$ cat src/rtl/stopwatch_pkg.sv
// Shared types and count constants for the stopwatch front end.
// Top level and button decoder select debounce/hold counts from `sim` identically.
package stopwatch_pkg;

  typedef enum logic [1:0] {
    IDLE      = 2'd0,
    HELD      = 2'd1,
    LONG_HELD = 2'd2
  } state_e;

  localparam int unsigned DEBOUNCE_N_HW    = 1000000;
  localparam int unsigned DEBOUNCE_N_SIM   = 4;
  localparam int unsigned DEBOUNCE_BITS_HW  = 20;
  localparam int unsigned DEBOUNCE_BITS_SIM = 3;
  localparam int unsigned LONG_N_HW        = 100000000;
  localparam int unsigned LONG_N_SIM       = 16;
  localparam int unsigned LONG_BITS_HW     = 27;
  localparam int unsigned LONG_BITS_SIM    = 5;

  function automatic int unsigned pick_count(input bit sim, input int unsigned hw,
                                             input int unsigned sim_val);
    return sim ? sim_val : hw;
  endfunction

endpackage

$ cat src/rtl/button_press_decoder_if.sv
// Button decoder signal bundle: raw button in, debounced level and command strobes out.
// state is a debug view of the press classifier FSM.
interface button_press_decoder_if;
  import stopwatch_pkg::*;

  // No handshake: button_in is a free-running level; short_pulse/long_pulse are
  // single-cycle strobes with no back-pressure, the consumer must sample every cycle.
  logic   button_in;
  logic   pressed;
  logic   short_pulse;
  logic   long_pulse;
  state_e state;

  modport master (output button_in, input pressed, short_pulse, long_pulse, state);
  modport slave  (input button_in, output pressed, short_pulse, long_pulse, state);
endinterface

$ cat src/rtl/button_press_decoder_debounce_filter.sv
// Two-flop synchroniser followed by a stability counter; dout only changes after
// the synchronised level has disagreed with it for debounce_n consecutive cycles.
module debounce_filter #(
  parameter int unsigned debounce_n    = 4,
  parameter int unsigned debounce_bits = 3
) (
  input  logic clk,
  input  logic reset,
  input  logic din,
  output logic dout
);

  logic                     sync1_q, sync1_d;
  logic                     sync2_q, sync2_d;
  logic                     stable_q, stable_d;
  logic [debounce_bits-1:0] cnt_q, cnt_d;

  always_comb begin
    sync1_d  = din;
    sync2_d  = sync1_q;
    stable_d = stable_q;
    cnt_d    = '0;
    // Any cycle of agreement restarts the count, so bounces never accumulate.
    if (sync2_q != stable_q) begin
      if (cnt_q == debounce_bits'(debounce_n - 1)) begin
        stable_d = sync2_q;
      end else begin
        cnt_d = cnt_q + 1'b1;
      end
    end
  end

  always_ff @(posedge clk or negedge reset) begin
    if (!reset) begin
      sync1_q  <= 1'b0;
      sync2_q  <= 1'b0;
      stable_q <= 1'b0;
      cnt_q    <= '0;
    end else begin
      sync1_q  <= sync1_d;
      sync2_q  <= sync2_d;
      stable_q <= stable_d;
      cnt_q    <= cnt_d;
    end
  end

  assign dout = stable_q;

endmodule

$ cat src/rtl/button_press_decoder.sv
// Debounces the raw button and classifies each press into a one-cycle short
// (start/stop) or long (clear) command strobe.
module button_press_decoder
  import stopwatch_pkg::*;
#(
  parameter bit sim = 1'b0
) (
  input  logic                  clk,
  input  logic                  reset,
  button_press_decoder_if.slave bus
);

  localparam int unsigned debounce_n    = pick_count(sim, DEBOUNCE_N_HW, DEBOUNCE_N_SIM);
  localparam int unsigned debounce_bits = pick_count(sim, DEBOUNCE_BITS_HW, DEBOUNCE_BITS_SIM);
  localparam int unsigned long_n        = pick_count(sim, LONG_N_HW, LONG_N_SIM);
  localparam int unsigned long_bits     = pick_count(sim, LONG_BITS_HW, LONG_BITS_SIM);

  logic                 pressed_w;
  state_e               state_q, state_d;
  logic [long_bits-1:0] hold_cnt_q, hold_cnt_d;
  logic                 short_q, short_d;
  logic                 long_q, long_d;

  debounce_filter #(
    .debounce_n    (debounce_n),
    .debounce_bits (debounce_bits)
  ) u_debounce (
    .clk   (clk),
    .reset (reset),
    .din   (bus.button_in),
    .dout  (pressed_w)
  );

  always_comb begin
    state_d    = state_q;
    hold_cnt_d = hold_cnt_q;
    short_d    = 1'b0;
    long_d     = 1'b0;
    case (state_q)
      IDLE: begin
        if (pressed_w) begin
          state_d    = HELD;
          hold_cnt_d = '0;
        end
      end
      HELD: begin
        hold_cnt_d = hold_cnt_q + 1'b1;
        // Release is checked first so a release on the threshold cycle stays short.
        if (!pressed_w) begin
          short_d = 1'b1;
          state_d = IDLE;
        end else if (hold_cnt_d == long_bits'(long_n - 1)) begin
          long_d  = 1'b1;
          state_d = LONG_HELD;
        end
      end
      LONG_HELD: begin
        if (!pressed_w) begin
          state_d = IDLE;
        end
      end
      default: state_d = IDLE;
    endcase
  end

  always_ff @(posedge clk or negedge reset) begin
    if (!reset) begin
      state_q    <= IDLE;
      hold_cnt_q <= '0;
      short_q    <= 1'b0;
      long_q     <= 1'b0;
    end else begin
      state_q    <= state_d;
      hold_cnt_q <= hold_cnt_d;
      short_q    <= short_d;
      long_q     <= long_d;
    end
  end

  assign bus.pressed     = pressed_w;
  assign bus.short_pulse = short_q;
  assign bus.long_pulse  = long_q;
  assign bus.state       = state_q;

endmodule

$ cat src/flat_wrapper.sv
// flat-port wrapper written by rule: the top's interface ports become plain ports
module button_press_decoder_flat import stopwatch_pkg::*;
#(
  parameter bit sim = 1'b0
)
  (clk, reset, bus_button_in, bus_pressed, bus_short_pulse, bus_long_pulse, bus_state);
  button_press_decoder_if bus_i ();
  input  logic clk;
  input  logic reset;
  input wire logic [$bits(bus_i.button_in)-1:0] bus_button_in;
  output wire logic [$bits(bus_i.pressed)-1:0] bus_pressed;
  output wire logic [$bits(bus_i.short_pulse)-1:0] bus_short_pulse;
  output wire logic [$bits(bus_i.long_pulse)-1:0] bus_long_pulse;
  output wire logic [$bits(bus_i.state)-1:0] bus_state;
  assign bus_i.button_in = bus_button_in;
  assign bus_pressed = bus_i.pressed;
  assign bus_short_pulse = bus_i.short_pulse;
  assign bus_long_pulse = bus_i.long_pulse;
  assign bus_state = bus_i.state;
  button_press_decoder #(.sim(sim)) u_core (.clk(clk), .reset(reset), .bus(bus_i));
endmodule
$ cat config.mk
export PLATFORM = ihp-sg13g2
export DESIGN_NAME = button_press_decoder_flat
export DESIGN_NICKNAME = d
export VERILOG_FILES = /design/src/rtl/stopwatch_pkg.sv /design/src/rtl/button_press_decoder_if.sv /design/src/rtl/button_press_decoder_debounce_filter.sv /design/src/rtl/button_press_decoder.sv /design/src/flat_wrapper.sv
export SDC_FILE = /design/constraint.sdc
export NUM_CORES = 1
export LEC_CHECK = 0
export ABC_AREA = 1
export BUFFER_PORTS_ARGS = -buffer_cell sg13g2_buf_4
export CAP_MARGIN = 25
export CORE_ASPECT_RATIO = 1.5
export CORE_UTILIZATION = 64
export DETAILED_ROUTE_END_ITERATION = 12
export GPL_ROUTABILITY_DRIVEN = 0
export PLACE_DENSITY = 0.89
export SYNTH_ARGS = -nofsm -noshare
export SYNTH_HDL_FRONTEND = slang
export SYNTH_HIERARCHICAL = 1
export SYNTH_SLANG_ARGS = --single-unit
$ cat constraint.sdc
create_clock -name clk -period 3.1 [get_ports clk]
set_input_delay 0.31 -clock clk [delete_from_list [all_inputs] [get_ports clk]]
set_output_delay 0.31 -clock clk [all_outputs]
set_load 0.02 [all_outputs]
Word-level counts from Yosys, hierarchy flattened
Cells that the tools add are included.
Storage, ports and cells
  flip-flop bits (word level): 54
  bits in latches: 0
  memory bits (writable): 0
  memory bits (read-only): 0
  input port bits: 3
  output and inout port bits: 5
  word-level logic and storage cells: 37
  memories: 0
Cells by class
  $add $sub $neg: 2
  multipliers: 0
  divide/modulo/power cells: 0
  order comparisons: 0
  equal/unequal tests: 8
  shift operators: 0
  mux-type cells: 14
  bitwise operators: 0
  reduce and logical (&&, ||, !) cells: 5
Operators with widths (number)
  27-bit case mux with 2 select lines: 1
  20-bit two-way mux: 2
  27-bit by 1-bit adder with 27-bit output, second input constant: 1
  27-bit == test, second input constant: 1
  27-bit two-way mux: 1
  20-bit by 1-bit adder with 20-bit output, second input constant: 1
  20-bit == test, second input constant: 1
  2-bit two-way mux: 4
  2-bit case mux with 3 select lines: 1
  1-bit two-way mux: 5
  2-bit inequality test, second input constant: 2
  2-bit AND reduction: 2
  3-bit by 2-bit inequality test with 1-bit output, second input constant: 1
  3-bit AND reduction: 1
  2-bit by 1-bit == test with 1-bit output, second input constant: 1
  2-bit == test, second input constant: 1
  2-bit zero test: 1
  2-bit nonzero test: 1
  1-bit inequality test: 1

Logic depth before layout (Yosys ltp)
Gate-level depths: netlist (run 1).
  depth after elaboration: 5
  mapped depth: 15
  depth with buffers taken out: 15

Modules after synthesis
Netlist (run 1), hierarchy kept.
Modules (own cells, without submodules)
  button_press_decoder: times used 1, cells an instance 208, area each 3046.4 um^2, seq. area each 1518.7 um^2
  debounce_filter: times used 1, cells an instance 112, area each 1872.5 um^2, seq. area each 1126.7 um^2

Least setup slack after synthesis (run 1)
No wires, ideal clock.
  kind: flip-flop to flip-flop
  start: register u_core.hold_cnt_q[1]
  end: register u_core.state_q[0] (netlist: u_core/bus.state[0])
  library setup time: 0.118 ns
  arrival time: 1.635 ns
  required time: 2.982 ns
  setup slack: 1.347 ns
  stages on the path, launching flop included: 16
  buffers on the path: 0
  clock period less this slack: 1.753 ns
  cells stage by stage: dfrbpq_1 nand2_2 nor2_2 nand4_1 nor3_2 nand3_1 nor3_2 nand3_1 nor2_2 nand3_1 nand2_2 nand2_2 nor2b_2 nand2_1 nor3_2 nor2b_2
On the way
  cells in the longest elaborated chain, start to end: 4
Ends and longest elaborated chain
  from (decl): RTL line button_press_decoder.sv:20  | logic [long_bits-1:0] hold_cnt_q, hold_cnt_d;
  from (signal assigned): RTL line button_press_decoder.sv:74  | hold_cnt_q <= hold_cnt_d;
  27-bit by 1-bit adder with 27-bit output: RTL line button_press_decoder.sv:47  | hold_cnt_d = hold_cnt_q + 1'b1;
  27-bit == test: RTL line button_press_decoder.sv:52  | end else if (hold_cnt_d == long_bits'(long_n - 1)) begin
  3-bit by 2-bit inequality test with 1-bit output (no line)
  3-bit AND reduction (no line)
  to (signal assigned): RTL line button_press_decoder.sv:73  | state_q <= state_d;
  to (decl): RTL line button_press_decoder.sv:19  | state_e state_q, state_d;
Every way passes these cells.
A chain may end at the register's enable or synchronous reset.

Worst setup path in the final report (run 1)
Same ends and word-level chain as after synthesis.

==> results of run 1 <==
==> worst max-delay path: cells and delay by family, from the launching register on <==
| kind | cells | cell delay (ps) |
|---|---|---|
| flops | 1 | 220 |
| simple gates | 13 | 1750 |
==> metal layers <==
metal	global-route usage [%]	part of all wire, %	vias up
Metal1	-	-	1139
Metal2	21.4	60	957
Metal3	8.86	35	72
Metal4	0.414	5.2	0
Metal5	0	0	-
==> placed cells by master, fill, tap and decap left out, types with 3 or more instances in the layout <==
cell / netlist / routed
inv_1: 50 / 52
nor3_1: 24 / 24
nand2b_1: 6 / 6
nor2_1: 40 / 40
dfrbpq_1: 54 / 54
nor3_2: 8 / 8
a21oi_1: 8 / 8
and2_1: 4 / 4
nand4_1: 9 / 9
xnor2_1: 9 / 9
o21ai_1: 24 / 24
nand2_1: 37 / 37
nor2b_2: 3 / 3
nand2_2: 5 / 5
nor2_2: 3 / 3
nand3_1: 21 / 21
buf_4: 0 / 16
buf_1: 5 / 15
==> path summary, 6_finish.rpt <==
| path | endpoint | start | depth (start not counted) |
|---|---|---|---|
| max in group asynchronous | u_core/u_debounce/cnt_q[1] | reset | 4 |
| worst min register to register | u_core/u_debounce/sync2_q | u_core/u_debounce/sync1_q | 0 |
| worst min-delay path | u_core/u_debounce/sync1_q | bus_button_in | 1 |
| worst max-delay path | u_core/bus.state[0] | u_core/hold_cnt_q[1] | 13 |
| min in group asynchronous | u_core/u_debounce/sync1_q | reset | 1 |
| worst max register to register | u_core/bus.state[0] | u_core/hold_cnt_q[1] | 13 |
==> power breakdown <==
| part | internal [W] | switching, W |
|---|---|---|
| logic | 0.00000474 | 0.0000132 |
| clock network | 0.000109 | 0.000138 |
| registers | 0.000941 | 0.00000186 |
| total | 0.00105 | 0.000153 |
==> layout make-up <==
class	count	area, um2	share of cell area (%)
repair buffers	22	210	4.02
clock buffers	9	131	2.50
clock inverters	2	10.9	0.208
flip-flops and latches	54	2650	50.5
multi-input cells	210	1950	37.2
inverters	51	290	5.55
==> logic make-up after synthesis <==
logic type,after synthesis,synth area share [%]
flops,54,53.8
simple gates,165,29.8
mux,1,0.369
compound gates,34,6.49
buf+inv,56,6.64
xor+xnor,10,2.95
==> through the flow <==
stage,hold WS (ps),power (W),area (um2)
6_report,168,0.00121,5230
5_1_grt,136,0.00124,5230
3_3_place_gp,184,0.000974,5090
2_1_floorplan,184,0.000961,4920
3_5_place_dp,191,0.000974,5090
4_1_cts,157,0.00121,5230
==> flip-flops by register name (all words and copies together), names as in the netlist <==
register,cells
u_core/bus.state,2
u_core/hold_cnt_q,27
u_core/u_debounce/dout,1
u_core/bus.long_pulse,1
u_core/u_debounce/cnt_q,20
u_core/u_debounce/sync2_q,1
u_core/bus.short_pulse,1
u_core/u_debounce/sync1_q,1
==> metrics.md, run 1 <==
| Metric | Value |
|---|---|
| Gr usage total | about 7.3% |
| Root Buffer | buf_4 |
| Synth area leaders | dfrbpq_1 54%, nor2_1 5.9%, inv_1 5.5% |
| Slowest stage delay, CP | 220 ps |
| Final net count | 351 |
| Hold/Removal Path Class | in -> reg |
| H-tree depth | 3 |
| Final WL | between 7000 and 8000 um |
| Antenna Cells | 0 |
| Routed Antenna Nets | 0 |
| Max-cap viol count | 0 |
| Arrival @ worst endpoint | 2180 ps |
| Setup_tns | 0 ps |
| First-pass GRT wire length | about 12000 um |
| Slack of the critical path | around 1000 ps |
| Fmax | 484 MHz |
| Worst-margin pin slew | ~290 ps |
| Drt pass-1 iters | 4 |
| Num rows | 28 |
| Metal4 wire length | approximately 370 um |
| Vias in the first global route | 2089 |
| Metal3 WL | roughly 2500 um |
| Largest net degree at the start of global routing | 9 |
| Yosys top cell area share | between 50% and 60% |
| R2r setup slk | ~1000 ps |
| Clock slew at reported path FFs | 50 ps |
| Worst vdd ir | roughly 1.5 mV |
| CP Max Fanout | 5 |
| Drt first-iter violations | about 200 |
| Final slew viol count | 0 |
| Startpoint Class | flip-flop |
| Fin. Hold Viols | 0 |
| Fin cells | roughly 350 |
| Cells after Synth | 320 |
| Post-CTS Setup Bufs | 0 |
| Yosys warning total | 5 |
| GRT Residual Overflow | 0 |
| Metal2 Wirelength | ~4300 um |
| Starting Density | between 60% and 70% |
| Final min period | 2070 ps |
| CTS tree | done |
| Via count | about 2200 |
| Overall die width | around 110 um |
| Synth Register Bits | 54 |
| Final setup viols | 0 |
| CTS resizes | 0 |
| Critical Path, Cell by Cell | nand2_2 > nor2_2 > nand4_1 > nor3_2 > nand4_1 > nor3_2 > nand4_1 > nor2b_2 > nand3_1 > nand2b_1 > nand2_1 > nor3_2 > nor2b_2 |
| Static Leakage | 167 nW |
| Netlist cell types | 24 |
| DR DRC count | 0 |
| Share of cells above drive strength 1 | 10.3% |
| Mapped Area | 4920 um2 |
| Crit path kind | reg -> reg |
| Unrepaired setup endpoints after global routing | no |
| WL/cell | approximately 20 um |
| Maximum clock insertion buffer count | 2 |
| Die ar. | 15200 um2 |
| IO Count | 8 |
| IO buf count | 7 |
| Cts bufs inserted | 9 |
| Fillers | around 360 |
| Commonest cells post-synth | 54 x dfrbpq_1, 50 x inv_1, 40 x nor2_1 |
| Max-fanout violation count | 0 |
| Status | complete, no violations |
| Avg Cell Area, Syn | between 15 and 20 um2 |
| Clock Skew | 4.44 ps |
| Post-cts hold buffer count | 0 |
| Well Taps | 0 |
| Part of the Yosys area used for sequential elements | 53.8% |
| CTS Sinks | between 50 and 60 |
| Post-DP HPWL | about 5600 um |
| Final period util | between 60% and 70% |
| Top-count cell post-synth | dfrbpq_1 |
| Placed cell count | about 340 |
| Dpl ws | between 1000 and 1500 ps |
| Vias/cell | approximately 6.2 |
| Post-layout util | a little over two thirds |
| Critical path endpoint category | flip-flop |
| Die extent in y | 142 um |
| Initial antenna violation count | 0 |
| Worst-skew pair later-pin latency | between 200 and 250 ps |
| CP required | between 3000 and 4000 ps |
| Synth Flop Type | dfrbpq_1 |
| PwrDens | 231 nW/um2 |
| Slew Limit Headroom | between 80 and 90% |
| Core area | between 7000 and 8000 um2 |
| P&R area growth vs syn | 6.42% |
| CP max-delay cell | dfrbpq_1 |
| Leading area contributor after synthesis | dfrbpq_1 |
| Syn Nets | 323 |
(Power assumes the default switching activity.)
==> run 2, diff against run 1 <==
Settings changed: CORE_UTILIZATION 64 to 55, PLACE_DENSITY 0.89 to 0.82.
Clock period 3.1 ns to 1.85 ns, I/O delays scaled along.
==> metrics.md, run 2 (same netlist as run 1, synthesis figures left out) <==
| Metric | Value |
|---|---|
| Clock slew at reported path FFs | 50 ps (about the same) |
| Commonest non-fill, non-tap cells in the layout | 52 x inv_1, 50 x dfrbpq_1, 45 x buf_1, 40 x nor2_1, 35 x nand2_1 (was 54 x dfrbpq_1, 52 x inv_1, 40 x nor2_1, 37 x nand2_1) |
| Antenna Cells | 0 (unchanged) |
| Num rows | 30 (was 28) |
| Overall die width | 112 um (was 107 um) |
| WL/cell | 20.2 um (was 20.4 um) |
| Final min period | 1770 ps (was 2070 ps) |
| CP Max Fanout | 3 (was 5) |
| Starting Density | 56.5% (was 65.4%) |
| Crit Reg-Reg Endpoint | u_core/bus.long_pulse (was u_core/bus.state[0]) |
| Worst-skew pair later-pin latency | 240 ps (was 230 ps) |
| Dpl ws | 86.9 ps (was 1080 ps) |
| Die ar. | 16900 um2 (was 15200 um2) |
| Fin. Hold Viols | 0 (unchanged) |
| Via count | 2306 (was 2168) |
| Initial antenna violation count | 0 (unchanged) |
| R2r setup slk | 80 ps (was 1030 ps) |
| Final WL | 7670 um (was 7110 um) |
| Critical Path Start | u_core/hold_cnt_q[1] (unchanged) |
| Hold/Removal Path Class | in -> async (was in -> reg) |
| Arrival @ worst endpoint | 1890 ps (was 2180 ps) |
| Commonest non-fill, non-tap cell in the layout | inv_1 (was dfrbpq_1) |
| P&R area growth vs syn | 12.1% (was 6.42%) |
| Worst vdd ir | 3.46 mV (was 1.53 mV) |
| Vias in the first global route | 2111 (was 2089) |
| Slew Limit Headroom | 88.4% (was 88.5%) |
| Max-fanout violation count | 0 (unchanged) |
| Core area | 8710 um2 (was 7520 um2) |
| Maximum clock insertion buffer count | 2 (unchanged) |
| Worst R2R Path Depth | 14 (was 13) |
| Final slew viol count | 0 (unchanged) |
| First-pass GRT wire length | 12500 um (was 12300 um) |
| CTS tree | done (unchanged) |
| Worst-margin pin slew | 292 ps (was 289 ps) |
| IO Count | 8 (unchanged) |
| Status | complete, no violations (unchanged) |
| Root Buffer | buf_4 (unchanged) |
| CTS Sinks | 54 (unchanged) |
| Slack of the critical path | 79.2 ps (was 1030 ps) |
| Clock Skew | 4.24 ps (was 4.44 ps) |
| Routed Antenna Nets | 0 (unchanged) |
| Final period util | 95.7% (was 66.7%) |
| Well Taps | 0 (unchanged) |
| Largest net degree at the start of global routing | 9 (unchanged) |
| Max reg flops | 27 (unchanged) |
| Drt first-iter violations | 135 (was 198) |
| Fmax | 565 MHz (was 484 MHz) |
| Share of cells above drive strength 1 | 12.1% (was 10.3%) |
| Drt pass-1 iters | 4 (unchanged) |
| Die extent in y | 151 um (was 142 um) |
| Cts bufs inserted | 9 (unchanged) |
| Static Leakage | 225 nW (was 167 nW) |
| Most flops, register | u_core/hold_cnt_q (unchanged) |
| IO buf count | 7 (unchanged) |
| Final net count | 383 (was 351) |
| Post-DP HPWL | 5720 um (was 5620 um) |
| Unrepaired setup endpoints after global routing | yes (was no) |
| Reg2reg start | u_core/hold_cnt_q[1] (unchanged) |
| Gr usage total | 6.82% (was 7.29%) |
| Crit path kind | reg -> reg (unchanged) |
| Setup_tns | 0 ps (unchanged) |
| Startpoint Class | flip-flop (unchanged) |
| Final setup viols | 0 (unchanged) |
| CP required | 1970 ps (was 3220 ps) |
| DR DRC count | 0 (unchanged) |
| Max-cap viol count | 0 (unchanged) |
| H-tree depth | 3 (unchanged) |
| GRT Residual Overflow | 0 (unchanged) |
| Post-layout util | 63.3% (was 69.6%) |
| Critical path endpoint category | flip-flop (unchanged) |
| PwrDens | 368 nW/um2 (was 231 nW/um2) |
| Vias/cell | 6.07 (was 6.23) |
run 2: critical path, stage by stage, from the launching register on:
cell and delay, ps:
dfrbpq_2 200, nand2_2 70, nor2_2 80, nand4_1 150, nor3_2 150, nand3_1 130
nor3_2 100, nand3_1 180, nor2_2 90, nand3_1 120, nand2_2 60, nand3_1 90
nor2_1 80, nand3_1 120, inv_1 50
run 2: cell type report:
cell class	count	area, um2
clock buffer	9	131
clock inverter	2	10.9
fill	438	3200
inverter	51	290
multi-input combinational	210	1980
sequential	54	2650
timing repair buffer	54	454
run 2: stage by stage:
step	total power (W)	instances	instance area [um2]	hold WS, ps
after floorplan	0.00161	320	4920	184
after global placement	0.00163	349	5180	185
after detailed placement	0.00163	349	5180	184
after CTS	0.00204	360	5320	16.3
after global routing	0.00208	380	5510	125
final	0.00203	380	5510	150
run 2: how the worst max path moves through the flow:
stage                                  endpoint  slack (ps)
final                     u_core/bus.long_pulse          80
after global routing        u_core/bus.state[1]         -50
after CTS                 u_core/bus.long_pulse          70
after detailed placement  u_core/bus.long_pulse          90
after global placement      u_core/bus.state[1]         140
after floorplan             u_core/bus.state[0]         100
run 2: power breakdown:
group          internal (W)  total (W)  switching (W)
registers           0.00158    0.00158     0.00000309
logic            0.00000941  0.0000323      0.0000229
clock network      0.000182   0.000414       0.000232
total               0.00177    0.00203       0.000258
run 2: timing repair:
item,4_1_cts,5_1_grt
setup buffers,0,19
hold buffers,0,1
setup endpoints to repair,0,13
resized for setup,0,10
hold endpoints to repair,0,1
run 2: per-layer routing:
layer   vias up  wire length (um)  global-route usage [%]
Metal2     1016              4490                    20.5
Metal1     1208                 -                       -
Metal5        -                 0                       0
Metal4        0               426                       0
Metal3       82              2760                    8.43
==> run 3, diff against run 2 <==
Settings changed: ABC_CLOCK_PERIOD_IN_PS set to 1970, CORE_UTILIZATION 55 to 61, PLACE_DENSITY 0.82 to 0.86.
Clock period 1.85 ns to 1.97 ns, I/O delays scaled along.
==> metrics.md, run 3 (same netlist as run 1, synthesis figures left out) <==
| Metric | Value |
|---|---|
| Overall die width | 108 um (was 112 um) |
| Initial antenna violation count | 0 (unchanged) |
| Clock Skew | 3.62 ps (was 4.24 ps) |
| Max-cap viol count | 0 (unchanged) |
| Sw Pwr | 0.000244 W (was 0.000258 W) |
| Metal4 wire length | 616 um (was 426 um) |
| Most flops, register | u_core/hold_cnt_q (unchanged) |
| Num rows | 28 (was 30) |
| Antenna Cells | 0 (unchanged) |
| Hold/Removal Path Class | in -> reg (was in -> async) |
| IO buf count | 7 (unchanged) |
| Final min period | 1930 ps (was 1770 ps) |
| Max-fanout violation count | 0 (unchanged) |
| Gr usage total | 7.02% (was 6.82%) |
| Unrepaired setup endpoints after global routing | yes (unchanged) |
| Placed inst area | 5120 um2 (was 5180 um2) |
| Worst vdd ir | 4.21 mV (was 3.46 mV) |
| Metal3 WL | 2640 um (was 2760 um) |
| Vias in the first global route | 2096 (was 2111) |
| Switch share | 12.8% (was 12.7%) |
| Crit path kind | reg -> reg (unchanged) |
| Largest net degree at the start of global routing | 9 (unchanged) |
| Internal Power | 0.00166 W (was 0.00177 W) |
| Commonest non-fill, non-tap cells in the layout | 52 x inv_1, 50 x dfrbpq_1, 40 x nor2_1, 35 x nand2_1, 29 x buf_1 (was 52 x inv_1, 50 x dfrbpq_1, 45 x buf_1, 40 x nor2_1, 35 x nand2_1) |
| Max reg flops | 27 (unchanged) |
| Well Taps | 0 (unchanged) |
| Worst-margin pin slew | 283 ps (was 292 ps) |
| Clock network fraction of design power | 20.5% (was 20.4%) |
| GR Util Metal2 | 20.9% (was 20.5%) |
| Worst-skew pair later-pin latency | 230 ps (was 240 ps) |
| Drt first-iter violations | 174 (was 135) |
| Die extent in y | 145 um (was 151 um) |
| Vias/cell | 6.27 (was 6.07) |
| Fin cells | 364 (was 380) |
| Commonest non-fill, non-tap cell in the layout | inv_1 (unchanged) |
| Maximum clock insertion buffer count | 2 (unchanged) |
| Static Leakage | 173 nW (was 225 nW) |
| CP Max Fanout | 5 (was 3) |
| Gr busiest metal | Metal2 (unchanged) |
| Final WL | 7860 um (was 7670 um) |
| Routed Antenna Nets | 0 (unchanged) |
| Seq pwr share | 77.9% (was 78.0%) |
| Drt pass-1 iters | 4 (unchanged) |
| Root Buffer | buf_4 (unchanged) |
| DR DRC count | 0 (unchanged) |
| Status | complete, no violations (unchanged) |
| CP max-delay cell | dfrbpq_2 (unchanged) |
| Slowest stage delay, CP | 200 ps (about the same) |
| Share of cells above drive strength 1 | 12.4% (was 12.1%) |
| Final setup viols | 0 (unchanged) |
| First-pass GRT wire length | 12700 um (was 12500 um) |
| Critical path endpoint category | flip-flop (unchanged) |
| Metal3 usage | 8.69% (was 8.43%) |
| PwrDens | 354 nW/um2 (was 368 nW/um2) |
| Fmax | 519 MHz (was 565 MHz) |
| Final slew viol count | 0 (unchanged) |
| IO Count | 8 (unchanged) |
| Cts bufs inserted | 9 (unchanged) |
| Final period util | 97.8% (was 95.7%) |
| Critical Path, Cell by Cell | nand2_2 > nor2_2 > nand4_1 > nor3_2 > nand4_1 > nor3_2 > nand4_1 > nor2b_2 > buf_1 > buf_2 > nand2b_1 > xnor2_1 > o21ai_1 (was nand2_2 > nor2_2 > nand4_1 > nor3_2 > nand3_1 > nor3_2 > nand3_1 > nor2_2 > nand3_1 > nand2_2 > nand3_1 > nor2_1 > nand3_1 > inv_1) |
| WL/cell | 21.6 um (was 20.2 um) |
| Placed cell count | 341 (was 349) |
| Slew Limit Headroom | 88.7% (was 88.4%) |
| P&R area growth vs syn | 9.30% (was 12.1%) |
| Clock slew at reported path FFs | 50 ps (about the same) |
| Arrival @ worst endpoint | 2030 ps (was 1890 ps) |
| Routing usage on Metal4 | 0.213% (was 0%) |
| Core area | 7720 um2 (was 8710 um2) |
| Starting Density | 63.7% (was 56.5%) |
| Metal2 Wirelength | 4600 um (was 4490 um) |
| Post-DP HPWL | 5970 um (was 5720 um) |
| Hold_ws | 49.8 ps (was 150 ps) |
| H-tree depth | 3 (unchanged) |
| Gate power share | 1.5% (was 1.6%) |
| Fin. Hold Viols | 0 (unchanged) |
| Post-route cell area | 5380 um2 (was 5510 um2) |
| CTS Sinks | 54 (unchanged) |
| Crit path top cell by count | nand4_1 (was nand3_1) |
| GRT Residual Overflow | 0 (unchanged) |
| CTS tree | done (unchanged) |
| CP required | 2070 ps (was 1970 ps) |
| Startpoint Class | flip-flop (unchanged) |
| Via count | 2283 (was 2306) |
| Die ar. | 15700 um2 (was 16900 um2) |
| Final net count | 367 (was 383) |
## run 3: cell count changes in the layout (fill, tap and decap cells not counted)
cell,before,now
buf_1,45,29
nor3_2,11,9
nor3_1,21,23
dlygate4sd3_1,1,0
buf_2,1,2
## run 3: final timing paths
path / start / endpoint / slack (ps) / cells past startpoint
worst max-delay path: u_core/hold_cnt_q[1] / u_core/hold_cnt_q[24] / 40 / 13
worst min-delay path: bus_button_in / u_core/u_debounce/sync1_q / 50 / 1
worst max register to register: u_core/hold_cnt_q[1] / u_core/hold_cnt_q[24] / 40 / 13
worst min register to register: u_core/u_debounce/sync1_q / u_core/u_debounce/sync2_q / 210 / 0
max in group asynchronous: reset / u_core/u_debounce/cnt_q[5] / 1260 / 4
min in group asynchronous: reset / u_core/u_debounce/sync1_q / 150 / 1
## run 3: critical path, delay by kind of cell (launching register included)
kind,cells,cell delay (ps)
AND/OR/NAND/NOR,9,1220
flip-flops,1,200
buffers and inverters,2,190
XOR/XNOR,1,100
AO/OA/AOI/OAI,1,100
## run 3: routing by layer
metal,vias up,share of wire (%)
Metal1,1174,-
Metal2,997,59
Metal3,112,34
Metal4,0,7.8
Metal5,-,0
## run 3: repair_timing
| item | 4_1_cts | 5_1_grt |
|---|---|---|
| setup buffers | 0 | 12 |
| setup endpoints to repair | 0 | 11 |
| hold buffers | 0 | 0 |
| resized for setup | 0 | 8 |
## run 3: power by group through the flow
stage / logic, W / registers [W] / clock network, W
after CTS: 0.0000296 / 0.00148 / 0.000400
after global routing: 0.0000328 / 0.00148 / 0.000435
after floorplan: 0.00000748 / 0.00151 / 0
final: 0.0000291 / 0.00148 / 0.000391
after detailed placement: 0.0000297 / 0.00150 / 0
after global placement: 0.0000286 / 0.00150 / 0
## run 3: final cells by class
type / instances / area (um2)
multi-input cells: 210 / 1960
clock buffers: 9 / 131
clock inverters: 2 / 10.9
fillers: 361 / 2350
repair buffers: 38 / 330
inverters: 51 / 290
flip-flops and latches: 54 / 2650
## run 3: per-stage QoR
stage	util, %	setup TNS, ps	power (W)	setup WS, ps
2_1_floorplan	-	0	0.00151	217
3_3_place_gp	66.4	0	0.00153	162
3_5_place_dp	66.4	0	0.00153	46.1
4_1_cts	68.2	0	0.00191	41.4
5_1_grt	69.6	-518	0.00195	-105
6_report	69.6	0	0.00190	42.8
